===== src/rtl/ps2_ascii_decoder.sv =====
// PS/2 set-2 scan-code to ASCII decoder: prefix tracking, modifiers, typematic filter,
// press counter and a first-word-fall-through character FIFO.
module ps2_ascii_decoder #(
  parameter int FIFO_DEPTH = 8,
  parameter int COUNT_W    = 8,
  parameter int UPPER_EN   = 1
) (
  input  logic               clk,
  input  logic               clrn,
  input  logic [7:0]         scan_data,
  input  logic               scan_valid,
  input  logic               out_ready,
  output logic [7:0]         ascii_data,
  output logic               ascii_valid,
  output logic [7:0]         key_scan,
  output logic               key_pressed,
  output logic               shift_active,
  output logic               caps_lock,
  output logic [COUNT_W-1:0] press_count,
  output logic               overflow
);

  // state   | meaning
  // IDLE    | no prefix pending; next byte is a make or a prefix
  // BRK     | F0 seen; next byte is released
  // EXT     | E0 seen; extended codes are ignored
  // EXT_BRK | E0 F0 seen; next byte ignored
  typedef enum logic [1:0] {S_IDLE, S_BRK, S_EXT, S_EXT_BRK} state_t;

  localparam int AW = (FIFO_DEPTH > 1) ? $clog2(FIFO_DEPTH) : 1;

  state_t state_q, state_d;
  logic shift_l_q, shift_l_d, shift_r_q, shift_r_d;
  logic caps_q, caps_d;
  logic [7:0] key_scan_q, key_scan_d;
  logic key_pressed_q, key_pressed_d;
  logic [COUNT_W-1:0] press_count_q, press_count_d;
  logic push_q, push_d;
  logic [7:0] push_char_q, push_char_d;
  logic overflow_q, overflow_d;
  logic [7:0] mem [FIFO_DEPTH];
  logic [AW-1:0] rd_ptr_q, rd_ptr_d, wr_ptr_q, wr_ptr_d;
  logic [AW:0] count_q, count_d;

  logic make_ev, brk_ev, pop, full, do_push;
  logic [7:0] map_ch;

  function automatic logic [7:0] map_code(input logic [7:0] c);
    case (c)
      8'h1C: map_code = "a";  8'h32: map_code = "b";  8'h21: map_code = "c";
      8'h23: map_code = "d";  8'h24: map_code = "e";  8'h2B: map_code = "f";
      8'h34: map_code = "g";  8'h33: map_code = "h";  8'h43: map_code = "i";
      8'h3B: map_code = "j";  8'h42: map_code = "k";  8'h4B: map_code = "l";
      8'h3A: map_code = "m";  8'h31: map_code = "n";  8'h44: map_code = "o";
      8'h4D: map_code = "p";  8'h15: map_code = "q";  8'h2D: map_code = "r";
      8'h1B: map_code = "s";  8'h2C: map_code = "t";  8'h3C: map_code = "u";
      8'h2A: map_code = "v";  8'h1D: map_code = "w";  8'h22: map_code = "x";
      8'h35: map_code = "y";  8'h1A: map_code = "z";
      8'h45: map_code = "0";  8'h16: map_code = "1";  8'h1E: map_code = "2";
      8'h26: map_code = "3";  8'h25: map_code = "4";  8'h2E: map_code = "5";
      8'h36: map_code = "6";  8'h3D: map_code = "7";  8'h3E: map_code = "8";
      8'h46: map_code = "9";
      8'h29: map_code = 8'h20;
      8'h5A: map_code = 8'h0D;
      default: map_code = 8'h00;  // no mapped character is NUL
    endcase
  endfunction

  assign map_ch  = map_code(scan_data);
  assign make_ev = scan_valid && (state_q == S_IDLE) && (scan_data != 8'hF0) && (scan_data != 8'hE0);
  assign brk_ev  = scan_valid && (state_q == S_BRK);

  always_comb begin
    state_d       = state_q;
    shift_l_d     = shift_l_q;
    shift_r_d     = shift_r_q;
    caps_d        = caps_q;
    key_scan_d    = key_scan_q;
    key_pressed_d = key_pressed_q;
    press_count_d = press_count_q;
    push_d        = 1'b0;
    push_char_d   = push_char_q;

    if (scan_valid) begin
      case (state_q)
        S_IDLE:    state_d = (scan_data == 8'hF0) ? S_BRK :
                             (scan_data == 8'hE0) ? S_EXT : S_IDLE;
        S_EXT:     state_d = (scan_data == 8'hF0) ? S_EXT_BRK : S_IDLE;
        default:   state_d = S_IDLE;
      endcase
    end

    if (make_ev) begin
      if (scan_data == 8'h12) begin
        shift_l_d = 1'b1;
      end else if (scan_data == 8'h59) begin
        shift_r_d = 1'b1;
      end else if (!(key_pressed_q && (key_scan_q == scan_data))) begin
        key_scan_d    = scan_data;
        key_pressed_d = 1'b1;
        if (scan_data == 8'h58) caps_d = ~caps_q;
        if (map_ch != 8'h00) begin
          press_count_d = press_count_q + COUNT_W'(1);
          push_d        = 1'b1;
          push_char_d   = map_ch;
          if ((UPPER_EN != 0) && ((shift_l_q | shift_r_q) ^ caps_q) &&
              (map_ch >= "a") && (map_ch <= "z"))
            push_char_d = map_ch - 8'h20;
        end
      end
    end

    if (brk_ev) begin
      if (scan_data == 8'h12) shift_l_d = 1'b0;
      if (scan_data == 8'h59) shift_r_d = 1'b0;
      if (scan_data == key_scan_q) key_pressed_d = 1'b0;
    end
  end

  // The decoded character is registered once before entering the FIFO.
  assign pop        = (count_q != '0) && out_ready;
  assign full       = (count_q == (AW+1)'(FIFO_DEPTH));
  assign do_push    = push_q && (!full || pop);
  assign overflow_d = overflow_q | (push_q && full && !pop);
  assign rd_ptr_d   = pop ? rd_ptr_q + AW'(1) : rd_ptr_q;
  assign wr_ptr_d   = do_push ? wr_ptr_q + AW'(1) : wr_ptr_q;

  always_comb begin
    count_d = count_q;
    case ({do_push, pop})
      2'b10:   count_d = count_q + (AW+1)'(1);
      2'b01:   count_d = count_q - (AW+1)'(1);
      default: count_d = count_q;
    endcase
  end

  always_ff @(posedge clk) begin
    if (!clrn) begin
      state_q       <= S_IDLE;
      shift_l_q     <= 1'b0;
      shift_r_q     <= 1'b0;
      caps_q        <= 1'b0;
      key_scan_q    <= 8'h00;
      key_pressed_q <= 1'b0;
      press_count_q <= '0;
      push_q        <= 1'b0;
      push_char_q   <= 8'h00;
      overflow_q    <= 1'b0;
      rd_ptr_q      <= '0;
      wr_ptr_q      <= '0;
      count_q       <= '0;
    end else begin
      state_q       <= state_d;
      shift_l_q     <= shift_l_d;
      shift_r_q     <= shift_r_d;
      caps_q        <= caps_d;
      key_scan_q    <= key_scan_d;
      key_pressed_q <= key_pressed_d;
      press_count_q <= press_count_d;
      push_q        <= push_d;
      push_char_q   <= push_char_d;
      overflow_q    <= overflow_d;
      rd_ptr_q      <= rd_ptr_d;
      wr_ptr_q      <= wr_ptr_d;
      count_q       <= count_d;
    end
  end

  always_ff @(posedge clk) begin
    if (clrn && do_push) mem[wr_ptr_q] <= push_char_q;
  end

  assign ascii_valid  = (count_q != '0);
  assign ascii_data   = ascii_valid ? mem[rd_ptr_q] : 8'h00;
  assign key_scan     = key_scan_q;
  assign key_pressed  = key_pressed_q;
  assign shift_active = shift_l_q | shift_r_q;
  assign caps_lock    = caps_q;
  assign press_count  = press_count_q;
  assign overflow     = overflow_q;

endmodule


===== config.mk =====
export PLATFORM = ihp-sg13g2
export DESIGN_NAME = ps2_ascii_decoder
export DESIGN_NICKNAME = d
export VERILOG_FILES = /design/src/rtl/ps2_ascii_decoder.sv
export SDC_FILE = /design/constraint.sdc
export NUM_CORES = 1
export LEC_CHECK = 0
export BUFFER_PORTS_ARGS = -buffer_cell sg13g2_buf_4
export CAP_MARGIN = 10
export CORE_MARGIN = 20
export CORE_UTILIZATION = 54
export DETAILED_ROUTE_END_ITERATION = 10
export PLACE_DENSITY = 0.78
export SYNTH_ARGS = -nofsm -noshare
export SYNTH_HDL_FRONTEND = slang
export SYNTH_SLANG_ARGS = --single-unit
export TNS_END_PERCENT = 10

===== constraint.sdc =====
create_clock -name clk -period 1.3 [get_ports clk]
set_clock_uncertainty 0.05 [all_clocks]
set_input_delay 0.26 -clock clk [delete_from_list [all_inputs] [get_ports clk]]
set_output_delay 0.26 -clock clk [all_outputs]
set_load 0.005 [all_outputs]

Word-level counts from Yosys, hierarchy flattened
Memories as Yosys holds them, arrays and structs flattened. A register that Yosys moved wholly into a read port is not among the register bits.
Cells that the tools add are included.
{"block": "totals", "regBits": 42, "latchBits": 0, "ram_bits": 64, "romBits": 896, "inputBits": 12, "out_inout_bits": 29, "word_cells": 97, "memories": 2}
{"name": "(no name shown)", "words": 128, "word_bits": 7, "read_ports": 1, "rd_clocked_by_memory_dff": 0, "write_ports": 0, "line": "49", "source": "case (c)"}
{"name": "mem", "words": 8, "word_bits": 8, "read_ports": 1, "rd_clocked_by_memory_dff": 1, "write_ports": 1, "line": "41", "source": "logic [7:0] mem [FIFO_DEPTH];"}
{"block": "classes", "add_sub_neg": 6, "n_mul": 0, "n_div": 0, "order_cmp": 2, "eq_ne": 14, "shifts": 0, "n_mux": 28, "n_bitwise": 9, "n_reduce_logical": 23}
{"cell": "$mux W8", "count": 3}
{"cell": "$mux W1", "count": 18}
{"cell": "$eq A8 B7 Y1 const B", "count": 2}
{"cell": "$eq A8 B8 Y1", "count": 2}
{"cell": "$eq A8 B8 Y1 const B", "count": 2}
{"cell": "$ne A8 B8 Y1 const B", "count": 2}
{"cell": "$logic_and A1 B1 Y1", "count": 12}
{"cell": "$reduce_and A5 Y1", "count": 2}
{"cell": "$add A8 B1 Y8 const B", "count": 1}
{"cell": "$eq A8 B5 Y1 const B", "count": 1}
{"cell": "$ge A8 B7 Y1 const B", "count": 1}
{"cell": "$le A8 B7 Y1 const B", "count": 1}
{"cell": "$pmux W4 S2", "count": 1}
{"cell": "$reduce_bool A8 Y1", "count": 1}
{"cell": "$sub A8 B6 Y8 const B", "count": 1}
{"cell": "$add A3 B1 Y3 const B", "count": 2}
{"cell": "$mux W2", "count": 3}
{"cell": "$mux W3", "count": 2}
{"cell": "$not A1 Y1", "count": 6}
{"cell": "$reduce_or A5 Y1", "count": 1}
{"cell": "$add A4 B1 Y4 const B", "count": 1}
{"cell": "$eq A2 B1 Y1 const B", "count": 2}
{"cell": "$eq A2 B2 Y1 const B", "count": 2}
{"cell": "$eq A4 B4 Y1 const B", "count": 1}
{"cell": "other kinds (10)", "count": 12}

Longest topological paths before layout
Gate-level depths: netlist of run 1.
{"block": "depth", "ltp_word": 8, "ltp_mapped": 11, "mapped_depth_nobuf": 7}

Worst setup path after synthesis of run 1
OpenSTA, ideal clock, no wires.
{"block": "synth_timing", "path_type": "in2reg", "startpoint": "input scan_data[1]", "endpoint": "register press_count_q[7] (netlist: press_count[7])", "setup_ns": 0.122, "arrival_time_ns": 1.289, "required_ns": 1.128, "setup_slack_ns": -0.161, "path_stages": 9, "path_buffers": 2, "path_cell_list": "buf_8 -> nor2b_2 -> nand4_1 -> nand4_1 -> nor2_2 -> nand4_1 -> buf_4 -> nor4_2 -> mux2_1"}
{"block": "synth_between", "elab_chain_cells": 4, "word_cells_on_any_way": 15, "cone_classes": "5 x eq/ne; 1 x mux; 3 x bitwise; 5 x reduce/logical; 1 x memory"}
{"item": "start: declaration", "line": "10", "source": "input logic [7:0] scan_data,"}
{"item": "$mem_v2 Z128 W7 (tied with other cells)"}
{"item": "$mux W8 (tied with other cells)", "line": "49"}
{"item": "$reduce_bool A8 Y1 (tied with other cells)", "line": "102", "source": "if (map_ch != 8'h00) begin"}
{"item": "$reduce_and A5 Y1 (no line) *"}
{"item": "end signal: assignment", "line": "159", "source": "press_count_q <= press_count_d;"}
{"item": "end: declaration", "line": "37", "source": "logic [COUNT_W-1:0] press_count_q, press_count_d;"}
Every way passes the cells marked *; elsewhere a longest branch is shown, timed or not.
A chain may end at the register's enable or synchronous reset.

==> results of run 1 <==
power by group:
group,switching [uW],internal [uW]
combinational,296,262
sequential,30.2,4240
clock,800,957
total,1130,5460
synthesized netlist by cell type, drive strengths merged:
cell,count,area share (%)
nand3b,3,0.37
nor3,19,1.7
a22oi,10,1.1
nor2,42,3.1
inv,17,0.91
nand2,41,2.9
or2,6,0.54
and2,18,1.6
a21oi,32,2.9
mux4,14,5.2
tielo,1,0.071
and3,4,0.50
nor2b,15,1.4
nor4,7,1.1
nand2b,20,1.8
a221oi,5,0.71
nand3,12,1.1
a21o,4,0.50
buf,52,5.3
xor2,5,0.71
tiehi,1,0.071
xnor2,13,1.9
nand4,10,1.1
mux2,59,11
or3,6,0.75
o21ai,46,4.1
dfrbpq,100,48
final timing paths:
check                                 from        endpoint  cells past startpoint
worst max-delay path                  flop   ascii_data[3]                      5
worst min-delay path                  clrn      count_q[2]                      3
worst max register to register  state_q[1]  press_count[7]                      8
worst min register to register   mem[0][1]       mem[0][1]                      2
layout make-up:
cell class	count	area [sq um]	share of cell area (%)
multi-input combinational	391	4750	36.75
clock buffer	17	391.9	3.032
sequential	100	4908	37.98
inverter	17	92.53	0.7160
timing repair buffer	183	1983	15.34
clock inverter	12	65.32	0.5054
tie	101	733.0	5.672
metal layers:
layer | GRT usage, % | share of wire [%] | vias to the layer above | wire (um)
Metal3 | 12.13 | 41 | 116 | 7761
Metal4 | 0.1597 | 3.1 | 0 | 593
Metal2 | 22.28 | 56 | 2123 | 10610
Metal5 | 0 | 0 | - | 0
Metal1 | - | - | 2456 | -
flip-flops by register name, indices dropped and copies added (netlist names), named ones only:
| signal | count |
|---|---|
| push_q | 1 |
| shift_l_q | 1 |
| key_scan | 8 |
| rd_ptr_q | 3 |
| mem | 56 |
| state_q | 2 |
| wr_ptr_q | 3 |
| count_q | 4 |
| caps_lock | 1 |
| push_char_q | 7 |
| key_pressed | 1 |
| overflow | 1 |
| shift_r_q | 1 |
| press_count | 8 |
what timing repair did:
item,4_1_cts,5_1_grt
setup endpoints to repair,49,87
gates resized for setup,28,16
gates cloned,0,0
pin swaps,10,12
setup buffers,1,5
logic make-up after synthesis:
kind of cell    Yosys count  share of synthesized area (%)
simple gates            203                          17.89
flops                   100                          48.16
mux                      73                          15.77
xor+xnor                 18                          2.569
buf+inv                  69                          6.226
compound gates           97                          9.237
other cells               2                         0.1427
per-stage QoR:
stage,instances,power (uW),util [%],hold slack (ns)
CTS,816,6583,70.78,0.1186
floorplan,661,4669,-,0.2104
detailed placement,786,4840,67.26,0.2288
finish,821,6590,71.41,0.1278
global route,821,6774,71.41,0.1137
global placement,786,4820,67.26,0.2202
worst register-to-register path, stage by stage (launching register included):
cell and delay [ns]:
dfrbpq_1 0.18, nand2b_1 0.11, nor2_2 0.08, nand4_1 0.15
nor2_2 0.13, nand4_1 0.16, buf_8 0.13, nor4_2 0.11
mux2_1 0.20
==> qor.yml, run 1 <==
grt_setup_unrepaired: "true"
crit_family: "flip-flops"
max_cap_violations: 0
routed_wl_um: 18970
fin_setup_tns_ns: -1.848
drive_above_1_share_pct: 15.83
numClockSinks: 100
worst-path-buf-inv: 2
crit_arrival_ns: 1.13
worstSetupStartpointType: "flop"
grt_overflow: 0
fin_area_sq_mm: 0.01292
yosys_warnings: 1
p_leak_uw: 0.4116
layout_commonest_cell: "buf_1"
root_buffer: "buf_4"
drt-initial-drc-count: 274
syn_area_sq_mm: 0.01017
r2r_setup_slack_ns: -0.11
grt_start_max_net_pins: 17
placed_cell_area_sq_mm: 0.01217
postCtsHoldBufs: 0
min_path_type: "primary input to flop"
io_buffer_count: 39
critPathKind: "flop to primary output"
diodes: 0
seq_area_frac_synth_pct: 48.16
vias: 4695
dpl_worst_slack_ns: -0.3308
max_stage_delay_ns: 0.22
coreArea_sq_mm: 0.01810
violations: "max-fanout violations, negative setup slack"
grtUsageTotal_pct: 8.335
synth_cell_types: 33
finalCritPeriodShare_pct: 110.4
relSlewSlack_pct: 85.40
clockBufferDepth: 2
grt_pass1_vias: 4816
crit_fanout: 8
final_cell_mix: "105 x buf_1, 100 x tiehi, 95 x dfrbpq_1, 59 x mux2_1"
fmax_mhz: 696.8
setup_ws_ns: -0.1351
tightest_slew_ns: 0.3661
finalSetupViolCount: 38
synth_cells: 562
rows: 35
cp_slowest_cell: "dfrbpq_2"
drc: 0
p_per_area_mw_per_mm2: 509.9
ys_ff_latch: 100
cp.required_ns: 0.99
htree_levels: 4
status: "complete, but fails checks"
grt_pass1_wl_um: 30750
crit_chain: "buf_16, mux4_1, nand2_2, a21oi_2, buf_4"
cts_buffers: 17
die_w_um: 177.2
min_period_ns: 1.435
avgSynthCellArea_sq_um: 18.10
gp_congestion: 0.5061
num_tap_cells: 0
initial_core_util_pct: 56.20
fillers: 790
hold_viol: 0
endpoint_kind: "primary output"
drv_slew: 0
drv_fanout: 1
pin_count: 41
area_delta_synth_final_pct: 27.06
wire_per_inst_um: 23.10
dieHeight_um: 177.2
tritoncts: "done"
clkTransAtPathRegs_ns: 0.04
peakVddDrop_uv: 5219
dr.pass1.iters: 4
clock_latency_ns: 0.34
detail-route-antenna-nets: 0
antenna_found_initial: 0
place_hpwl_um: 14590
layout.nets: 823
viasPerCell: 5.719
die_area_sq_mm: 0.03142
Power figures use the tool's default switching activity.
==> run 2: changes to the inputs <==
--- a/config.mk
+++ b/config.mk
@@ -9,6 +9,7 @@
 export CAP_MARGIN = 10
 export CORE_MARGIN = 20
 export CORE_UTILIZATION = 54
+export CTS_BUF_LIST = sg13g2_buf_16
 export DETAILED_ROUTE_END_ITERATION = 10
 export PLACE_DENSITY = 0.78
 export SYNTH_ARGS = -nofsm -noshare
==> run 2 against run 1 <==
Compared with the run above:
- largest cell class unchanged
- worst hold slack better by 0.10 ns
- global-route usage is 0.12 points higher
- die area unchanged
- clock power increased by 63%
- critical path type is now flop to flop
- cell area is 3.7% higher
- the run still ends with max-fanout violations, negative setup slack unresolved
- power grew 17%
- sequential power about the same
==> qor.yml, run 2 (same netlist as run 1, synthesis figures left out) <==
coreArea_sq_mm: 0.01810
die_w_um: 177.2
r2r_cells: 8
max_cap_violations: 0
drv_fanout: 1
die_area_sq_mm: 0.03142
routed_wl_um: 19410
largest-register: "mem"
final_cell_mix: "103 x buf_1, 100 x tiehi, 95 x dfrbpq_1, 59 x mux2_1, 46 x o21ai_1"
drc: 0
drt-metal2-wl_um: 10760
finalCritPeriodShare_pct: 108.6
cp.required_ns: 1.34
crit_chain: "nand2b_1, nor2_2, nand4_1, nor2_2, nand4_1, buf_8, nor4_2, mux2_1"
place_hpwl_um: 14590
wire_per_inst_um: 23.53
dieHeight_um: 177.2
crit_arrival_ns: 1.45
fillers: 747
rr_startpoint: "state_q[1]"
area_delta_synth_final_pct: 31.79
cp.depth: 8
grt_start_max_net_pins: 17
largest_reg_flops: 56
pin_count: 41
clkTransAtPathRegs_ns: 0.03
grt_pass1_wl_um: 30900
detail-route-antenna-nets: 0
setup_ws_ns: -0.1115
crit_family: "simple AND/OR/NAND/NOR gates"
wl_metal3_um: 7756
top_layer: "Metal5"
hold_path_startpoint: "mem[4][4]"
min_path_type: "flop to flop"
tritoncts: "done"
initial_core_util_pct: 56.20
dpl_worst_slack_ns: -0.3308
root_buffer: "buf_16"
r2r_setup_slack_ns: -0.11
worstSetupEndpoint: "press_count[7]"
reg2reg_to: "press_count[7]"
numClockSinks: 100
layout_commonest_cell: "buf_1"
drt-initial-drc-count: 291
peakVddDrop_uv: 7399
cp_slowest_cell: "mux2_1"
multi_input_area_sq_mm: 0.004781
p_leak_uw: 0.3981
vias: 4680
clockBufferDepth: 2
viasPerCell: 5.673
min_period_ns: 1.412
violations: "max-fanout violations, negative setup slack"
status: "complete, but fails checks"
endpoint_kind: "flop"
cts_buffers: 17
routed-wl-metal4_um: 883
p_per_area_mw_per_mm2: 576.6
num_tap_cells: 0
seq_area_sq_mm: 0.004908
dr.pass1.iters: 4
io_buffer_count: 39
grt_pass1_vias: 4828
drive_above_1_share_pct: 17.09
fmax_mhz: 708.5
max_stage_delay_ns: 0.19
worst-path-buf-inv: 1
relSlewSlack_pct: 90.62
critPathLaunch: "state_q[1]"
grt_setup_unrepaired: "true"
crit_fanout: 6
drv_slew: 0
critPathKind: "flop to flop"
tightest_slew_ns: 0.2353
worstSetupStartpointType: "flop"
finalSetupViolCount: 14
htree_levels: 4
grt_overflow: 0
hold_viol: 0
diodes: 0
rows: 35
layout.nets: 827
grtUsageTotal_pct: 8.452
gp_congestion: 0.5061
clock_latency_ns: 0.21
fin_setup_tns_ns: -0.5599
postCtsHoldBufs: 0
antenna_found_initial: 0
[run 2: cell count changes in the layout (fill, tap and decap cells not counted), sizes merged]
cell	before	now
buf	200	204
[run 2: worst min-delay path by stage]
stage / cells after the start / to
2_1_floorplan: 2 / shift_l_q
3_3_place_gp: 2 / shift_l_q
3_5_place_dp: 2 / mem[4][4]
4_1_cts: 2 / mem[4][4]
5_1_grt: 2 / mem[4][4]
6_report: 2 / mem[4][4]
[run 2: worst min-delay path, cell delays in order (launching register included)]
cell	delay, ns
dfrbpq_1	0.18
nand2_1	0.04
o21ai_1	0.04
[run 2: metal layers]
| layer | vias up | global-route usage (%) |
|---|---|---|
| Metal1 | 2465 | - |
| Metal2 | 2068 | 22.51 |
| Metal3 | 143 | 12.31 |
| Metal4 | 4 | 0.2324 |
| Metal5 | - | 0 |
[run 2: final cells by class]
| cell class | count | area share (%) |
|---|---|---|
| clock buffers | 17 | 5.753 |
| multi-input cells | 391 | 35.67 |
| flip-flops and latches | 100 | 36.61 |
| clock inverters | 12 | 0.4873 |
| repair buffers | 187 | 15.31 |
| inverters | 17 | 0.7038 |
| tie cells | 101 | 5.468 |
[run 2: metrics by stage]
step	area [sq um]	hold WS [ns]	utilization (%)	total power, uW	std cells
finish	13400	0.2326	74.07	7729	825
global route	13400	0.2475	74.07	7922	825
CTS	13180	0.2359	72.81	7714	819
detailed placement	12170	0.2288	67.26	4840	786
global placement	12170	0.2202	67.26	4820	786
floorplan	11030	0.2104	-	4669	661
[run 2: report_power, final]
part           switching, uW  internal (uW)
Sequential              31.4           4260
Clock                    947           1910
Combinational            300            277
Total                   1280           6450
[run 2: timing repair]
action                                  in CTS  in global routing
setup buffers                                4                  6
gates resized for setup                     26                 32
hold endpoints to repair                     0                  0
endpoints found under the setup margin      75                 78
pin swaps                                   13                 14
==> run 3: changes to the inputs <==
--- a/config.mk
+++ b/config.mk
@@ -7,10 +7,10 @@
 export LEC_CHECK = 0
 export BUFFER_PORTS_ARGS = -buffer_cell sg13g2_buf_4
 export CAP_MARGIN = 10
-export CORE_MARGIN = 20
 export CORE_UTILIZATION = 54
 export CTS_BUF_LIST = sg13g2_buf_16
 export DETAILED_ROUTE_END_ITERATION = 10
+export MAX_ROUTING_LAYER = Metal4
 export PLACE_DENSITY = 0.78
 export SYNTH_ARGS = -nofsm -noshare
 export SYNTH_HDL_FRONTEND = slang
==> run 3 against run 2 <==
Compared with the run above:
- cell count increased by 0.48%
- largest cell class unchanged
- worst setup slack got worse by 0.022 ns
- routed wire length decreased by 3.4%
- clock power about the same
- the run still ends with max-fanout violations, negative setup slack unresolved
- non-clock buffer count increased by 4
- worst hold slack improved by 0.0015 ns
- first-iteration DRC count increased by 7.9%
==> qor.yml, run 3 (same netlist as run 1, synthesis figures left out) <==
viasPerCell: 5.700
detail-route-antenna-nets: 0
htree_levels: 4
layout_commonest_cell: "buf_1"
tritoncts: "done"
dpl_worst_slack_ns: -0.2862
antenna_found_initial: 0
max_cap_violations: 0
finalCritPeriodShare_pct: 110.2
diodes: 0
cellInternalPower_uw: 6464
finalSetupViolCount: 26
min_path_type: "flop to flop"
gp_congestion: 0.5997
drv_fanout: 1
setup_ws_ns: -0.1330
status: "complete, but fails checks"
num_tap_cells: 0
relSlewSlack_pct: 91.24
drt-initial-drc-count: 314
routed_wl_um: 18740
worstSetupStartpointType: "primary input"
fmax_mhz: 697.8
switching_share_pct: 16.44
cp.required_ns: 1.33
drv_slew: 0
clockBufferDepth: 2
grtUsageTotal_pct: 12.30
io_buffer_count: 39
crit_arrival_ns: 1.47
drc: 0
p_leak_uw: 0.3921
peakVddDrop_uv: 12500
grt_setup_unrepaired: "true"
final_cell_mix: "104 x buf_1, 100 x tiehi, 94 x dfrbpq_1, 59 x mux2_1"
pin_count: 41
clock_latency_ns: 0.22
pwr-share-clk_pct: 36.9
crit_fanout: 8
grt_pass1_vias: 4935
grt_overflow: 0
postCtsHoldBufs: 0
netSwitchingPower_uw: 1272
drive_above_1_share_pct: 17.25
dieHeight_um: 172.2
p_per_area_mw_per_mm2: 571.0
root_buffer: "buf_16"
hold_viol: 0
endpoint_kind: "flop"
critPathKind: "primary input to flop"
dr.pass1.iters: 4
initial_core_util_pct: 56.20
violations: "max-fanout violations, negative setup slack"
rows: 35
fin_setup_tns_ns: -1.156
cts_buffers: 17
fin_cells: 829
p_comb_share_pct: 7.7
numClockSinks: 100
coreArea_sq_mm: 0.01810
wire_per_inst_um: 22.61
tightest_slew_ns: 0.2196
layout.nets: 831
placed_cells: 786
place_hpwl_um: 14260
largest-register: "mem"
final_util_pct: 74.86
largest_reg_flops: 56
min_period_ns: 1.433
grt_pass1_wl_um: 30860
area_delta_synth_final_pct: 33.20
die_w_um: 172.2
clkTransAtPathRegs_ns: 0.03
seq_power_share_pct: 55.4
finalPower_uw: 7736
vias: 4725
grt_start_max_net_pins: 17
die_area_sq_mm: 0.02967
==> run 3: cell types whose count changed in the layout (fill, tap and decap cells not counted), moves of 2 or more <==
cell / before / now
nor3_2: 7 / 5
nor3_1: 12 / 14
buf_4: 41 / 46
buf_16: 17 / 19
buf_2: 21 / 16
==> run 3: worst paths after layout <==
check	from	endpoint	slack, ns	cells past startpoint
hold / removal	mem[6][1]	mem[6][1]	0.23	2
hold reg to reg	mem[6][1]	mem[6][1]	0.23	2
setup / recovery	scan_data[2]	push_char_q[0]	-0.13	12
setup reg to reg	key_scan[2]	push_char_q[0]	-0.12	11
==> run 3: per-stage QoR <==
step	area (sq um)	hold WS (ns)
after floorplan	11030	0.2104
final	13550	0.2341
after global placement	12260	0.2201
after detailed placement	12260	0.2248
after CTS	13280	0.2320
after global routing	13550	0.2499
==> run 3: critical path: stages <==
cell and delay [ns]:
buf_4 0.09, buf_1 0.14, nor3_2 0.07, nor3_2 0.10, o21ai_1 0.08, a22oi_1 0.19, o21ai_1 0.11, buf_2 0.09
buf_8 0.08, buf_2 0.09, nor2b_1 0.08, nor3_1 0.09
==> run 3: power groups by stage <==
stage	Sequential [uW]	Clock [uW]	Combinational, uW
after global placement	4320	0	518
after global routing	4290	3020	656
after CTS	4290	2900	551
after floorplan	4310	0	359
after detailed placement	4320	0	531
final	4290	2850	597
==> run 3: what timing repair did <==
| item | CTS | global route |
|---|---|---|
| setup buffers | 5 | 10 |
| endpoints found under the setup margin | 46 | 38 |
| gates resized for setup | 26 | 30 |
| pin swaps | 6 | 23 |
| hold endpoints to repair | 0 | 0 |
==> run 3: layer usage <==
| metal | GRT usage, % | vias to the layer above | routed length (um) |
|---|---|---|---|
| Metal5 | - | - | 0 |
| Metal4 | 0.01534 | 0 | 684 |
| Metal3 | 12.91 | 141 | 7614 |
| Metal2 | 23.80 | 2107 | 10450 |
| Metal1 | - | 2477 | - |
==> run 3: layout make-up <==
type | count | area, sq um
flip-flops and latches | 100 | 4910
multi-input cells | 391 | 4776
fillers | 749 | 4551
repair buffers | 191 | 2201
clock buffers | 17 | 771.1
tie cells | 101 | 733.0
inverters | 17 | 92.53
clock inverters | 12 | 65.32
